**config.mk**
```make
export PLATFORM = ihp-sg13g2
export DESIGN_NAME = feature_stream_loader
export DESIGN_NICKNAME = d
export VERILOG_FILES = /design/src/rtl/feature_stream_loader.sv
export SDC_FILE = /design/constraint.sdc
export NUM_CORES = 1
export LEC_CHECK = 0
export ABC_CLOCK_PERIOD_IN_PS = 1700
export CAP_MARGIN = 20
export CORE_MARGIN = 20
export CORE_UTILIZATION = 50
export CTS_BUF_LIST = sg13g2_buf_4 sg13g2_buf_8
export CTS_CLUSTER_DIAMETER = 30
export CTS_CLUSTER_SIZE = 8
export DETAILED_ROUTE_END_ITERATION = 8
export DONT_BUFFER_PORTS = 1
export PLACE_DENSITY = 0.68
export SLEW_MARGIN = 25
export SYNTH_ARGS = -nofsm -noshare
export SYNTH_HDL_FRONTEND = slang
export SYNTH_SLANG_ARGS = --single-unit
```
**constraint.sdc**
```tcl
create_clock -name clk -period 1.7 [get_ports clk]
set_clock_uncertainty 0.2 [all_clocks]
set_input_delay 0 -clock clk [delete_from_list [all_inputs] [get_ports clk]]
set_output_delay 0 -clock clk [all_outputs]
set_load 0.02 [all_outputs]
```
**src/rtl/feature_stream_loader.sv**
```systemverilog
// rtl/feature_stream_loader.sv - serial feature loader and result returner for a combinational classifier
// Optional feature: OUT_PLUS_ONE_EN selects 1-based class labels on m_data.
module feature_stream_loader #(
  parameter int WIDTH_A  = 4,
  parameter int NUM_A    = 21,
  parameter int OUTWIDTH = 2,
  parameter int SETTLE   = 4
) (
  input  logic                       clk,
  input  logic                       rst,
  input  logic                       s_valid,
  output logic                       s_ready,
  input  logic [WIDTH_A-1:0]         s_data,
  output logic [NUM_A*WIDTH_A-1:0]   cls_inp,
  input  logic [OUTWIDTH-1:0]        cls_out,
  output logic                       m_valid,
  input  logic                       m_ready,
  output logic [OUTWIDTH:0]          m_data,
  output logic [15:0]                frame_cnt
);

  localparam int IDXW = (NUM_A > 1) ? $clog2(NUM_A) : 1;
  localparam logic [IDXW-1:0] IDX_LAST = IDXW'(NUM_A - 1);
  localparam logic [7:0] CNT_LAST = 8'(SETTLE - 1);

  typedef enum logic [1:0] {ST_LOAD, ST_SETTLE, ST_OUT} state_t;

  state_t state, state_nxt;
  logic [IDXW-1:0] idx;
  logic [7:0] cnt;
  logic [OUTWIDTH:0] result;
  logic accept, deliver;

`ifdef OUT_PLUS_ONE_EN
  assign result = {1'b0, cls_out} + {{OUTWIDTH{1'b0}}, 1'b1};
`else
  assign result = {1'b0, cls_out};
`endif

  assign accept  = s_valid && s_ready;
  assign deliver = m_valid && m_ready;

  always_ff @(posedge clk) begin
    if (rst) state <= ST_LOAD;
    else     state <= state_nxt;
  end

  always_comb begin
    state_nxt = state;
    case (state)
      ST_LOAD:   if (s_valid && idx == IDX_LAST) state_nxt = ST_SETTLE;
      ST_SETTLE: if (cnt == CNT_LAST)            state_nxt = ST_OUT;
      ST_OUT:    if (m_ready)                    state_nxt = ST_LOAD;
      default:                                   state_nxt = ST_LOAD;
    endcase
  end

  // Handshake outputs depend only on the state register; rst forces both low.
  always_comb begin
    s_ready = 1'b0;
    m_valid = 1'b0;
    if (!rst) begin
      s_ready = (state == ST_LOAD);
      m_valid = (state == ST_OUT);
    end
  end

  always_ff @(posedge clk) begin
    if (rst) begin
      idx       <= '0;
      cnt       <= '0;
      cls_inp   <= '0;
      m_data    <= '0;
      frame_cnt <= '0;
    end else begin
      if (accept) begin
        for (int i = 0; i < NUM_A; i++) begin
          if (idx == IDXW'(i)) cls_inp[i*WIDTH_A +: WIDTH_A] <= s_data;
        end
        if (idx == IDX_LAST) begin
          idx <= '0;
          cnt <= '0;
        end else begin
          idx <= idx + 1'b1;
        end
      end
      if (state == ST_SETTLE) begin
        cnt <= cnt + 8'd1;
        if (cnt == CNT_LAST) m_data <= result;
      end
      if (deliver) frame_cnt <= frame_cnt + 16'd1;
    end
  end

endmodule

```
**ihp-sg13g2_excerpts/config.mk**
```make
# Some lines of ihp-sg13g2/config.mk
# The design's config.mk overrides what is set with ?=.
export DONT_USE_CELLS += \
sg13g2_lgcp_1 \
sg13g2_sighold \
sg13g2_slgcp_1 \
sg13g2_dfrbp_2
export IO_PLACER_V ?= Metal2
export IO_PLACER_H ?= Metal3
export MIN_ROUTING_LAYER    ?= Metal2
export MAX_ROUTING_LAYER    ?= Metal5
```
**ihp-sg13g2_excerpts/tech.lef**
```lef
# Some lines of ihp-sg13g2/lef/sg13g2_tech.lef
LAYER Metal1
  TYPE ROUTING ;
  DIRECTION HORIZONTAL ;
  PITCH 0.42 ;
  WIDTH 0.16 ;
END Metal1
LAYER Metal2
  TYPE ROUTING ;
  DIRECTION VERTICAL ;
  PITCH 0.48 ;
  WIDTH 0.20 ;
END Metal2
LAYER Metal3
  TYPE ROUTING ;
  DIRECTION HORIZONTAL ;
  PITCH 0.42 ;
  WIDTH 0.20 ;
END Metal3
LAYER Metal4
  TYPE ROUTING ;
  DIRECTION VERTICAL ;
  PITCH 0.48 ;
  WIDTH 0.20 ;
END Metal4
LAYER Metal5
  TYPE ROUTING ;
  DIRECTION HORIZONTAL ;
  PITCH 0.42 ;
  WIDTH 0.20 ;
END Metal5
# Some lines of ihp-sg13g2/lef/sg13g2_stdcell.lef
SITE CoreSite
  CLASS CORE ;
  SIZE 0.48 BY 3.78 ;
END CoreSite
```
**ihp-sg13g2_excerpts/setRC.tcl**
```tcl
# Some lines of ihp-sg13g2/setRC.tcl
# kohm/um and pF/um, for estimates until the routed wires are extracted.
set_layer_rc -layer Metal2 -resistance 2.53519E-03 -capacitance 1.69121E-04
set_layer_rc -layer Metal3 -resistance 1.54329E-03 -capacitance 1.82832E-04
set_layer_rc -layer Metal4 -resistance 6.31424E-04 -capacitance 1.66454E-04
set_layer_rc -layer Metal5 -resistance 6.84051E-04 -capacitance 8.57431E-05
set_wire_rc -signal -resistance 2.07259E-03 -capacitance 1.73072E-04
set_wire_rc -clock -resistance 2.48603E-03 -capacitance 1.44812E-04
```
**ihp-sg13g2_excerpts/cells.lib**
```liberty
/* An excerpt, not the whole library; the values are those that the flow read. It holds, for a
   selection of cell families, the type with the most total area after synthesis (run 1). Some cells
   of the worst setup path after synthesis (run 1) are included. Some of that path's arcs have their
   delay table, with only the index points near the path's slews and loads. The other tables are
   samples, cut to their first index points. Everything else is left out. */
/* ihp-sg13g2/lib/sg13g2_stdcell_typ_1p20V_25C.lib */
library (sg13g2_stdcell_typ_1p20V_25C) {
  delay_model : table_lookup;
  capacitive_load_unit (1,pf);
  leakage_power_unit : "1pW";
  time_unit : "1ns";
  voltage_unit : "1V";
  input_threshold_pct_fall : 50;
  input_threshold_pct_rise : 50;
  nom_temperature : 25;
  nom_voltage : 1.2;
  output_threshold_pct_fall : 50;
  output_threshold_pct_rise : 50;
  slew_lower_threshold_pct_fall : 20;
  slew_lower_threshold_pct_rise : 20;
  slew_upper_threshold_pct_fall : 80;
  slew_upper_threshold_pct_rise : 80;
  operating_conditions (sg13g2_stdcell_typ_1p20V_25C) {
    process : 1;
    temperature : 25;
    voltage : 1.2;
  }
  power_lut_template (POWER_7x7ds1) {
    variable_1 : input_transition_time;
    variable_2 : total_output_net_capacitance;
  }
  lu_table_template (TIMING_DELAY_7x7ds1) {
    variable_1 : input_net_transition;
    variable_2 : total_output_net_capacitance;
  }
  power_lut_template (passive_POWER_7x1ds1) {
    variable_1 : input_transition_time;
  }
  cell (sg13g2_buf_1) {
    area : 7.2576;
    cell_leakage_power : 110.317;
    pin (X) {
      direction : "output";
      function : "A";
    }
    pin (A) {
      direction : "input";
      capacitance : 0.00226339;
    }
  }
  cell (sg13g2_buf_8) {
    area : 23.5872;
    pin (X) {
      direction : "output";
      function : "A";
      timing () {
        related_pin : "A";
        timing_sense : positive_unate;
        timing_type : combinational;
        cell_fall (TIMING_DELAY_7x7ds1) {
          index_1 ("0.0186, 0.0966, 0.174");
          index_2 ("0.001, 0.1872, 0.312");
          values ( \
            "0.0630408, 0.128584, 0.164302", \
            "0.100198, 0.166951, 0.202729", \
            "0.124937, 0.193854, 0.229647" \
          );
        }
      }
    }
    pin (A) {
      direction : "input";
      capacitance : 0.00856578;
    }
  }
  cell (sg13g2_dfrbpq_1) {
    area : 48.9888;
    cell_leakage_power : 510.516;
    pin (Q) {
      direction : "output";
      function : "IQ";
      timing () {
        related_pin : "CLK";
        timing_sense : non_unate;
        timing_type : rising_edge;
        cell_fall (TIMING_DELAY_7x7ds1) {
          index_1 ("0.0186, 0.0966, 0.174");
          index_2 ("0.001, 0.0234");
          values ( \
            "0.154285, 0.209118", \
            "0.191894, 0.246853", \
            "0.217177, 0.272107" \
          );
        }
      }
    }
    pin (CLK) {
      direction : "input";
      capacitance : 0.00276968;
      internal_power () {
        rise_power (passive_POWER_7x1ds1) {
          index_1 ("0.0186, 0.0966");
          values ( \
            "0.0110468, 0.0106605" \
          );
        }
      }
    }
    pin (D) {
      direction : "input";
      capacitance : 0.00141962;
    }
    pin (RESET_B) {
      direction : "input";
      capacitance : 0.00508666;
    }
    ff (IQ,IQN) {
      clear : "RESET_B'";
      clocked_on : "CLK";
      next_state : "D";
    }
  }
  cell (sg13g2_inv_4) {
    area : 10.8864;
    pin (Y) {
      direction : "output";
      function : "!(A)";
      timing () {
        related_pin : "A";
        timing_sense : negative_unate;
        timing_type : combinational;
        cell_rise (TIMING_DELAY_7x7ds1) {
          index_1 ("0.0186, 0.0966");
          index_2 ("0.001, 0.0936");
          values ( \
            "0.01671, 0.0844096", \
            "0.031066, 0.126824" \
          );
        }
      }
    }
    pin (A) {
      direction : "input";
      capacitance : 0.0112211;
    }
  }
  cell (sg13g2_mux2_1) {
    area : 18.144;
    cell_leakage_power : 246.339;
    pin (X) {
      direction : "output";
      function : "(!S*A0)+(S*A1)";
      internal_power () {
        related_pin : "S";
        rise_power (POWER_7x7ds1) {
          index_1 ("0.0186, 0.0966, 0.174");
          index_2 ("0.001, 0.0234");
          values ( \
            "0.00907677, 0.00945737", \
            "0.00898543, 0.00934673", \
            "0.00895423, 0.00924473" \
          );
        }
      }
    }
    pin (A0) {
      direction : "input";
      capacitance : 0.00278055;
    }
    pin (A1) {
      direction : "input";
      capacitance : 0.00288461;
    }
    pin (S) {
      direction : "input";
      capacitance : 0.00505031;
    }
  }
  cell (sg13g2_nor2b_1) {
    area : 9.072;
    cell_leakage_power : 130.258;
    pin (Y) {
      direction : "output";
      function : "!(A+!B_N)";
    }
    pin (A) {
      direction : "input";
      capacitance : 0.00292348;
    }
    pin (B_N) {
      direction : "input";
      capacitance : 0.00226593;
    }
  }
  cell (sg13g2_or3_2) {
    area : 14.5152;
    pin (X) {
      direction : "output";
      function : "(A+B+C)";
      timing () {
        related_pin : "A";
        timing_sense : positive_unate;
        timing_type : combinational;
        cell_fall (TIMING_DELAY_7x7ds1) {
          index_1 ("0.0186, 0.0966, 0.174");
          index_2 ("0.001, 0.0468");
          values ( \
            "0.167108, 0.257825", \
            "0.194383, 0.285691", \
            "0.214708, 0.30635" \
          );
        }
      }
    }
    pin (A) {
      direction : "input";
      capacitance : 0.00258569;
    }
    pin (B) {
      direction : "input";
      capacitance : 0.00252154;
    }
    pin (C) {
      direction : "input";
      capacitance : 0.00239671;
    }
  }
}
```
* Cells and area after synthesis (run 1), for the excerpt's cell types
** Instances and area
- dfrbpq_1 :: number 117, total area 5731.7 um^2
- mux2_1 :: number 94, total area 1705.5 um^2
- nor2b_1 :: number 98, total area 889.1 um^2
- buf_1 :: number 36, total area 261.3 um^2
- buf_8 :: number 1, total area 23.6 um^2
- or3_2 :: number 1, total area 14.5 um^2
- inv_4 :: number 1, total area 10.9 um^2
- types not in the excerpt (31) :: number 187, total area 1783.5 um^2
- all cells :: number 535, total area 10420.1 um^2

* Worst setup path after synthesis (run 1), arc by arc
Ideal clock, no wire load.
** Start of the path
- Path type :: flip-flop to flip-flop
- Launch clock arrival :: 0.0000 ns
** Arcs
- dfrbpq_1 :: pins CLK->Q, edge in and out rise->fall, slew at the input 0.0000 ns, load 0.0084 pF, arc delay 0.1635 ns, output arrival 0.1635 ns
- buf_8 :: pins A->X, edge in and out fall->fall, slew at the input 0.0358 ns, load 0.0222 pF, arc delay 0.0787 ns, output arrival 0.2422 ns
- or3_2 :: pins A->X, edge in and out fall->fall, slew at the input 0.0245 ns, load 0.0192 pF, arc delay 0.2053 ns, output arrival 0.4474 ns
- inv_4 :: pins A->Y, edge in and out fall->rise, slew at the input 0.0664 ns, load 0.0132 pF, arc delay 0.0367 ns, output arrival 0.4842 ns
- buf_4 :: pins A->X, edge in and out rise->rise, slew at the input 0.0296 ns, load 0.0473 pF, arc delay 0.1146 ns, output arrival 0.5988 ns
- and3_2 :: pins B->X, edge in and out rise->rise, slew at the input 0.0633 ns, load 0.0027 pF, arc delay 0.1430 ns, output arrival 0.7417 ns
- buf_2 :: pins A->X, edge in and out rise->rise, slew at the input 0.0358 ns, load 0.0224 pF, arc delay 0.0972 ns, output arrival 0.8390 ns
- nand2_2 :: pins B->Y, edge in and out rise->fall, slew at the input 0.0571 ns, load 0.0200 pF, arc delay 0.0894 ns, output arrival 0.9283 ns
- mux2_1 :: pins S->X, edge in and out fall->rise, slew at the input 0.0907 ns, load 0.0014 pF, arc delay 0.1476 ns, output arrival 1.0759 ns
** End of the path
- Data arrival time :: 1.0759 ns
- Required time :: 1.3819 ns
- Path slack :: 0.3059 ns

==> results.toml, run 1 <==
[setup_path]
r2r-end = "idx[3]$_SDFFE_PP0P_"
cp_slowest_cell = "dlygate4sd3_1"
reg2reg_depth = 7
r2r-start = "state[0]$_SDFFE_PP0P_"
max_stage_delay_ns = 0.37
r2r_setup_slack_ns = 0.06
cp.arrival_ns = 1.62
cp-end-kind = "flip-flop"
critPathKind = "reg2reg"
required_ns = 1.68
path_cells = "or3_2 > inv_4 > buf_2 > nand4_1 > xor2_1 > nor2_1 > dlygate4sd3_1"
path_max_fanout = 8
worst_setup_path_start_kind = "flip-flop"

[floorplanning]
die_h_um = 184.4
initial_core_util = 0.5174
taps = 0
core_area_mm2 = 0.02014
rows = 37
dieArea_mm2 = 0.03399
ios = 115
die_w_um = 184.4

[finish]
fin_cells = 828
syn2layout_area_growth_pct = 39.21
final_nets = 829
n_fill_cell = 847
final_area_mm2 = 0.01451
drive_gt1_frac = 0.09541
final_core_util = 0.7203
antenna_cells = 0

[cts]
path_clk_slew_ns = 0.02
cts_tree = "done"
cts.htree.levels = 5
insertion_delay_ns = 0.30
cts_made_buffers = 49
cts_sinks = 117
clk_path_buf_depth = 3
root_buffer = "buf_8"

[placement]
numPortBuffers = 0
hpwl_um = 13760
gp_congestion = 0.5070
post_dp_cell_area_mm2 = 0.01107
place_ws_ns = 0.2278
dp.cells = 632

[logic_synthesis]
syn_area_per_cell_um2 = 19.48
ys_seq_area_frac = 0.5501
synth_most_common_cell = "dfrbpq_1"
ys_types = 38
synthTopCellsByArea = "dfrbpq_1, mux2_1, nor2b_1"
synth_cells = 535
syn_area_mm2 = 0.01042
synth_common_cells = "dfrbpq_1, nor2b_1, mux2_1"
ys.flop_type = "dfrbpq_1"
synth.largest_area_cell = "dfrbpq_1"
yosysWarnings = 1
ys_seq_elements = 117
synth_top_area_frac = 0.5501

[worst_hold_path]
hold_start = "rst"
holdPathEnd = "m_data[1]$_SDFFE_PP0P_"
hold_depth = 1
hold_class = "in2reg"

[global_route]
antenna_found_initial = 0
overflow = 0
grt_max_degree = 136
grt_pass1_wl_um = 33810
grt_pass1_vias = 4821
track_usage = 0.08853

[drt]
ant_nets = 0
via_per_inst = 5.449
vias = 4512
drt_iter0_markers = 262
wire_per_inst_um = 26.35
drc = 0
wl_um = 21820
drtPass1Iterations = 4

[outcome]
failed_checks = "hold timing, fanout limit"
status = "complete, but fails checks"

[sta]
hold_viol = 62
period_share = 0.9647
whs_ns = -0.4305
finalSetupViolCount = 0
slew_violations = 0
drv_fanout = 1
fin_ws_ns = 0.06003
period_needed_ns = 1.640
slew_headroom = 0.8529
clock.fmax_ghz = 0.6098
tightest_slew_ns = 0.3689

[power_and_ir_drop]
powerDensity_mw_per_mm2 = 483.9
ir_worst_vdd_uv = 7910
leakagePower_uw = 0.4752

[run]
maxCapViolations = 0
-- cell usage in the layout (no fill, tap or decap), types with 9 or more instances in the layout --
cell type | synthesis | final
dfrbpq_1 | 117 | 111
dlygate4sd3_1 | 0 | 133
nand4_1 | 14 | 14
mux2_1 | 94 | 94
nand2_1 | 18 | 18
nand2b_1 | 10 | 9
nand3_1 | 15 | 15
buf_1 | 36 | 29
buf_8 | 1 | 49
inv_1 | 8 | 19
tiehi | 1 | 117
nor2b_1 | 98 | 97
nor2_1 | 24 | 23
a21oi_1 | 19 | 19
nor3_1 | 12 | 12
-- area by class of cell --
type | instances | area, um^2 | share of cell area
multi-input combinational | 358 | 4218 | 0.2908
clock inverter | 11 | 59.88 | 0.004128
tie | 118 | 856.4 | 0.05904
inverter | 9 | 54.43 | 0.003752
clock buffer | 49 | 1156 | 0.07967
timing repair buffer | 166 | 2419 | 0.1667
sequential | 117 | 5743 | 0.3959
-- timing repair --
action	CTS	global route
setup buffers	0	1
hold endpoints to repair	117	14
resized for setup	0	13
hold buffers	131	2
setup endpoints to repair	0	10
-- state kept, by name (all words and copies together), names as in the netlist --
| register | flops |
|---|---|
| cnt | 8 |
| m_data | 2 |
| idx | 5 |
| cls_inp | 84 |
| state | 2 |
| frame_cnt | 16 |
-- cells by family (layout without fill, tap and decap cells) --
logic type	count (synthesis)	in the layout	share of synthesized area
buf+inv	58	235	0.04510
compound gates	27	27	0.02403
xor+xnor	6	6	0.008358
mux	94	94	0.1637
simple gates	231	231	0.2074
other cells	2	118	0.001393
flops	117	117	0.5501
-- worst max-delay path by stage --
stage	from	end	slack [ns]	cells after the start
2_1_floorplan	state[1]$_SDFFE_PP0P_	cls_inp[12]$_SDFFE_PP0P_	0.31	8
3_3_place_gp	state[0]$_SDFFE_PP0P_	cls_inp[78]$_SDFFE_PP0P_	0.23	6
3_5_place_dp	state[0]$_SDFFE_PP0P_	frame_cnt[9]$_SDFFE_PP0P_	0.23	6
4_1_cts	state[0]$_SDFFE_PP0P_	frame_cnt[12]$_SDFFE_PP0P_	0.01	6
5_1_grt	state[0]$_SDFFE_PP0P_	frame_cnt[3]$_SDFFE_PP0P_	-0.03	7
6_report	state[0]$_SDFFE_PP0P_	idx[3]$_SDFFE_PP0P_	0.06	7
-- power by group --
part	switching, uW	internal (uW)
sequential	9.45	3740
combinational	81.6	61.4
clock	1000	2120
total	1090	5930
-- through the flow --
stage | TNS, ns | total power, uW
2_1_floorplan | 0 | 3877
3_3_place_gp | 0 | 3869
3_5_place_dp | 0 | 3870
4_1_cts | 0 | 7034
5_1_grt | -0.03382 | 7211
6_report | 0 | 7019
-- metal layers --
metal   part of all wire  track usage  wire [um]  vias up
Metal1                 -            -          -     2360
Metal2              0.54       0.2257      11860     2083
Metal3              0.44       0.1382       9598       69
Metal4             0.016    0.0004008        357        0
Metal5                 0            0          0        -
-- critical path: cells and delay by family (launching register included) --
kind / cells / cell delay, ns
and+or+nand+nor: 3 / 0.43
xor gates and xnor gates: 1 / 0.12
buffers and inverters: 3 / 0.57
DFF: 1 / 0.21
(Power assumes the default switching activity.)
==> run 2, diff against run 1 <==
--- a/config.mk
+++ b/config.mk
@@ -15,6 +15,7 @@
 export DETAILED_ROUTE_END_ITERATION = 8
 export DONT_BUFFER_PORTS = 1
 export PLACE_DENSITY = 0.68
+export REMOVE_ABC_BUFFERS = 1
 export SLEW_MARGIN = 25
 export SYNTH_ARGS = -nofsm -noshare
 export SYNTH_HDL_FRONTEND = slang
==> run 2 against run 1 <==
Effect of this change:
- the run still ends with hold timing, fanout limit unresolved
- sequential share of layout area rose by 0.38 points
- non-clock buffer count fell by 9
- core utilization fell by 0.83 points
- clock power barely moved
- via count fell by 1.6%
- flip-flop and latch count did not move
- largest power group unchanged
- highest routed layer unchanged
==> results.toml, run 2 (same netlist as run 1, synthesis figures left out) <==
[drt]
ant_nets = 0
wl_um = 22110
wl_metal2_um = 12220
wl_metal3_um = 9601
drtPass1Iterations = 4
drt_iter0_markers = 263
via_per_inst = 5.422
wl_metal4_um = 291
drc = 0
wire_per_inst_um = 26.99
vias = 4441

[cts]
cts_sinks = 117
path_clk_slew_ns = 0.02
root_buffer = "buf_8"
cts_tree = "done"
clk_path_buf_depth = 3
cts.htree.levels = 5
cts_made_buffers = 49
insertion_delay_ns = 0.30

[global_route]
grt_pass1_wl_um = 33600
track_usage = 0.08806
grt_max_degree = 136
grt_pass1_vias = 4575
overflow = 0
antenna_found_initial = 0

[placement]
gp_congestion = 0.5200
place_ws_ns = 0.1595
hpwl_um = 13920
numPortBuffers = 0
post_dp_cell_area_mm2 = 0.01105

[setup_path]
r2r-start = "state[0]$_SDFFE_PP0P_"
critPathKind = "reg2reg"
required_ns = 1.68
worst_setup_path_start_kind = "flip-flop"
cp-end-kind = "flip-flop"
cp-startpoint = "state[0]$_SDFFE_PP0P_"
cp.arrival_ns = 1.60
path_max_fanout = 7

[sta]
period_share = 0.9549
clock.fmax_ghz = 0.6160
tns_ns = 0
tightest_slew_ns = 0.4049
finalSetupViolCount = 0
period_needed_ns = 1.623
slew_violations = 0
whs_ns = -0.09294
drv_fanout = 2
hold_viol = 79
rsz0062_at_grt = "true"
fin_ws_ns = 0.07672
slew_headroom = 0.8385

[finish]
final_common_cell = "dlygate4sd3_1"
n_fill_cell = 859
final_nets = 820
largestRegisters = "cls_inp (84), frame_cnt (16), cnt (8)"
final_area_mm2 = 0.01434
largest_reg_flops = 84
multiInputGateArea_mm2 = 0.004208
antenna_cells = 0
final_core_util = 0.7120
register_area_mm2 = 0.005732
syn2layout_area_growth_pct = 37.61
top_register = "cls_inp"
layout_common_cells = "dlygate4sd3_1, dfrbpq_1, tiehi"
drive_gt1_frac = 0.08547

[power_and_ir_drop]
ir_worst_vdd_uv = 3519
powerDensity_mw_per_mm2 = 489.3
leakagePower_uw = 0.4826

[outcome]
failed_checks = "hold timing, fanout limit"
status = "complete, but fails checks"

[floorplanning]
die_w_um = 184.4
initial_core_util = 0.5174
ios = 115
taps = 0
die_h_um = 184.4
rows = 37
dieArea_mm2 = 0.03399
core_area_mm2 = 0.02014

[worst_hold_path]
hold_start = "rst"
hold_class = "in2reg"

[run]
maxCapViolations = 0
[run 2: path summary, 6_finish.rpt]
path	endpoint	slack (ns)	depth (start not counted)
max	idx[0]$_SDFFE_PP0P_	0.08	7
min	cls_inp[83]$_SDFFE_PP0P_	-0.09	5
max reg2reg	idx[0]$_SDFFE_PP0P_	0.08	7
min reg2reg	cnt[7]$_SDFFE_PP0P_	0.12	2
[run 2: report_power, final]
part	switching, uW	internal, uW
Clock	995	2120
Sequential	9.90	3740
Combinational	85.8	59.4
Total	1090	5920
[run 2: timing repair]
action / in CTS / in global routing
setup buffers: 0 / 5
hold buffers: 120 / 3
endpoints found under the hold margin: 117 / 18
setup endpoints to repair: 0 / 4
resized for setup: 0 / 4
[run 2: metal layers]
metal,track usage,share of wire
Metal2,0.2291,0.55
Metal3,0.1342,0.43
Metal4,0,0.013
Metal5,0,0
[run 2: final cells by class]
type                            instances  area share
Inverter                                9    0.003796
Timing Repair Buffer                  157      0.1585
Tie cell                              118     0.05972
Sequential cell                       117      0.3997
Clock buffer                           49     0.08060
Multi-Input combinational cell        358      0.2934
Clock inverter                         11    0.004176
[run 2: critical path, cell delays in order, from the launching register on]
cell and delay [ns]:
dfrbpq_1 0.23, or3_2 0.24, inv_4 0.05, buf_4 0.12, buf_2 0.11, nand4_1 0.11
a21oi_1 0.08, dlygate4sd3_1 0.37
[run 2: per-stage QoR]
stage,std cells,hold slack [ns],power (uW)
finish,819,-0.09294,7016
global route,819,0.02542,7216
CTS,809,-0.3908,7009
detailed placement,629,-0.08577,3872
global placement,629,-0.09007,3871
floorplan,602,-0.1473,3845
==> run 3, diff against run 2 <==
--- a/config.mk
+++ b/config.mk
@@ -9,7 +9,7 @@
 export CAP_MARGIN = 20
 export CORE_MARGIN = 20
 export CORE_UTILIZATION = 50
-export CTS_BUF_LIST = sg13g2_buf_4 sg13g2_buf_8
+export CTS_BUF_LIST = sg13g2_buf_2
 export CTS_CLUSTER_DIAMETER = 30
 export CTS_CLUSTER_SIZE = 8
 export DETAILED_ROUTE_END_ITERATION = 8
==> run 3 against run 2 <==
Effect of this change:
- the flow still finishes with violations (hold timing, fanout limit)
- maximum frequency fell by 0.98%
- clock power shrank 57%
- sequential share of layout area rose by 1.4 points
- critical path depth down 2
- die area did not move
- hold slack lost 0.46 ns
- highest routed layer is now Metal5
==> results.toml, run 3 (same netlist as run 1, synthesis figures left out) <==
[finish]
final_area_mm2 = 0.01385
antenna_cells = 0
final_nets = 831
final_common_cell = "dlygate4sd3_1"
layout_common_cells = "dlygate4sd3_1, tiehi, dfrbpq_1"
n_fill_cell = 909
largest_reg_flops = 84
drive_gt1_frac = 0.08554
syn2layout_area_growth_pct = 32.89
top_register = "cls_inp"
largestRegisters = "cls_inp (84), frame_cnt (16), cnt (8)"

[sta]
hold_viol = 91
slew_violations = 0
finalSetupViolCount = 0
tns_ns = 0
period_needed_ns = 1.639
period_share = 0.9643
tightest_slew_ns = 0.4022
slew_headroom = 0.8396
whs_ns = -0.5526
rsz0062_at_grt = "false"
clock.fmax_ghz = 0.6100
drv_fanout = 1

[drt]
drc = 0
vias = 4520
wl_metal4_um = 501
wl_metal2_um = 11920
wl_um = 22030
drtPass1Iterations = 5
ant_nets = 0
highest_layer = "Metal5"
via_per_inst = 5.446
wl_metal3_um = 9584
drt_iter0_markers = 275
wire_per_inst_um = 26.54

[floorplanning]
ios = 115
die_h_um = 184.4
taps = 0
dieArea_mm2 = 0.03399
core_area_mm2 = 0.02014
initial_core_util = 0.5174
rows = 37
die_w_um = 184.4

[power_and_ir_drop]
comb_power_share = 0.027
leakagePower_uw = 0.4924
p_clk_frac = 0.257
switching_share = 0.1628
ir_worst_vdd_uv = 4107
intPower_uw = 4360
switchingPower_uw = 848.1
powerDensity_mw_per_mm2 = 376.1
pwr-share-seq = 0.715

[cts]
hold_buffers = 139
cts.htree.levels = 5
cts_tree = "done"
root_buffer = "buf_2"
path_clk_slew_ns = 0.05
insertion_delay_ns = 0.42
clk_path_buf_depth = 3
cts_sinks = 117
cts_made_buffers = 49

[placement]
numPortBuffers = 0
post_dp_cell_area_mm2 = 0.01105
gp_congestion = 0.5200
hpwl_um = 13920

[outcome]
failed_checks = "hold timing, fanout limit"
status = "complete, but fails checks"

[setup_path]
path_cells = "nor2_1 > nand4_1 > nor3_1 > mux2_1 > dlygate4sd3_1"
max_stage_delay_ns = 0.38
cp.arrival_ns = 1.73
required_ns = 1.79
critPathKind = "reg2reg"
worst_setup_path_start_kind = "flip-flop"
cp_top_family = "simple AND/OR/NAND/NOR gates"
path_max_fanout = 7
cp-end-kind = "flip-flop"
path_buf_inv = 1
cp_slowest_cell = "dlygate4sd3_1"

[global_route]
antenna_found_initial = 0
track_usage = 0.08885
grt_pass1_wl_um = 33990
overflow = 0
grt_pass1_vias = 4726
grt_max_degree = 136

[run]
maxCapViolations = 0

[worst_hold_path]
hold_class = "in2reg"
==> run 3: changes by cell type in the layout (fill, tap and decap cells not counted), sizes merged <==
| cell | before | now |
|---|---|---|
| dlygate4sd3 | 123 | 139 |
| buf | 83 | 78 |
==> run 3: path summary, 6_finish.rpt <==
| kind | startpoint | end | slack, ns | depth (start not counted) |
|---|---|---|---|---|
| max | state[0]$_SDFFE_PP0P_ | frame_cnt[4]$_SDFFE_PP0P_ | 0.06 | 5 |
| min | rst | cnt[1]$_SDFFE_PP0P_ | -0.55 | 1 |
| max reg2reg | state[0]$_SDFFE_PP0P_ | frame_cnt[4]$_SDFFE_PP0P_ | 0.06 | 5 |
| min reg2reg | cnt[7]$_SDFFE_PP0P_ | cnt[7]$_SDFFE_PP0P_ | 0.12 | 2 |
==> run 3: routing by layer <==
| metal | up-vias | track usage |
|---|---|---|
| Metal5 | - | 0 |
| Metal1 | 2343 | - |
| Metal3 | 101 | 0.1350 |
| Metal4 | 7 | 0 |
| Metal2 | 2069 | 0.2318 |
==> run 3: through the flow <==
step / util / hold slack (ns) / cells / setup WS [ns] / power (uW)
finish: 0.6876 / -0.5526 / 830 / 0.06068 / 5208
global route: 0.6876 / -0.5782 / 830 / 0.0002323 / 5392
global placement: 0.5487 / -0.09007 / 629 / 0.2207 / 3871
floorplan: - / -0.1473 / 602 / 0.1783 / 3845
CTS: 0.6865 / -0.5209 / 828 / 0.06321 / 5203
detailed placement: 0.5487 / -0.08577 / 629 / 0.1595 / 3872
==> run 3: cell type report <==
cell class	count	area, um^2	share of cell area
clock buffers	49	444.5	0.03210
clock inverters	11	59.88	0.004324
inverters	9	54.43	0.003931
multi-input cells	358	4204	0.3036
flip-flops and latches	117	5734	0.4140
tie cells	118	856.4	0.06184
repair buffers	168	2495	0.1802
==> run 3: power groups by stage <==
stage	Combinational [uW]	Clock, uW	Sequential (uW)
floorplan	65.1	0	3780
global placement	88.7	0	3780
detailed placement	89.4	0	3780
CTS	133	1340	3720
global route	158	1520	3720
finish	143	1340	3730
==> run 3: timing repair <==
item / 4_1_cts / 5_1_grt
gates resized for setup: 0 / 4
endpoints found under the setup margin: 0 / 17
setup buffers: 0 / 0
hold endpoints to repair: 117 / 33
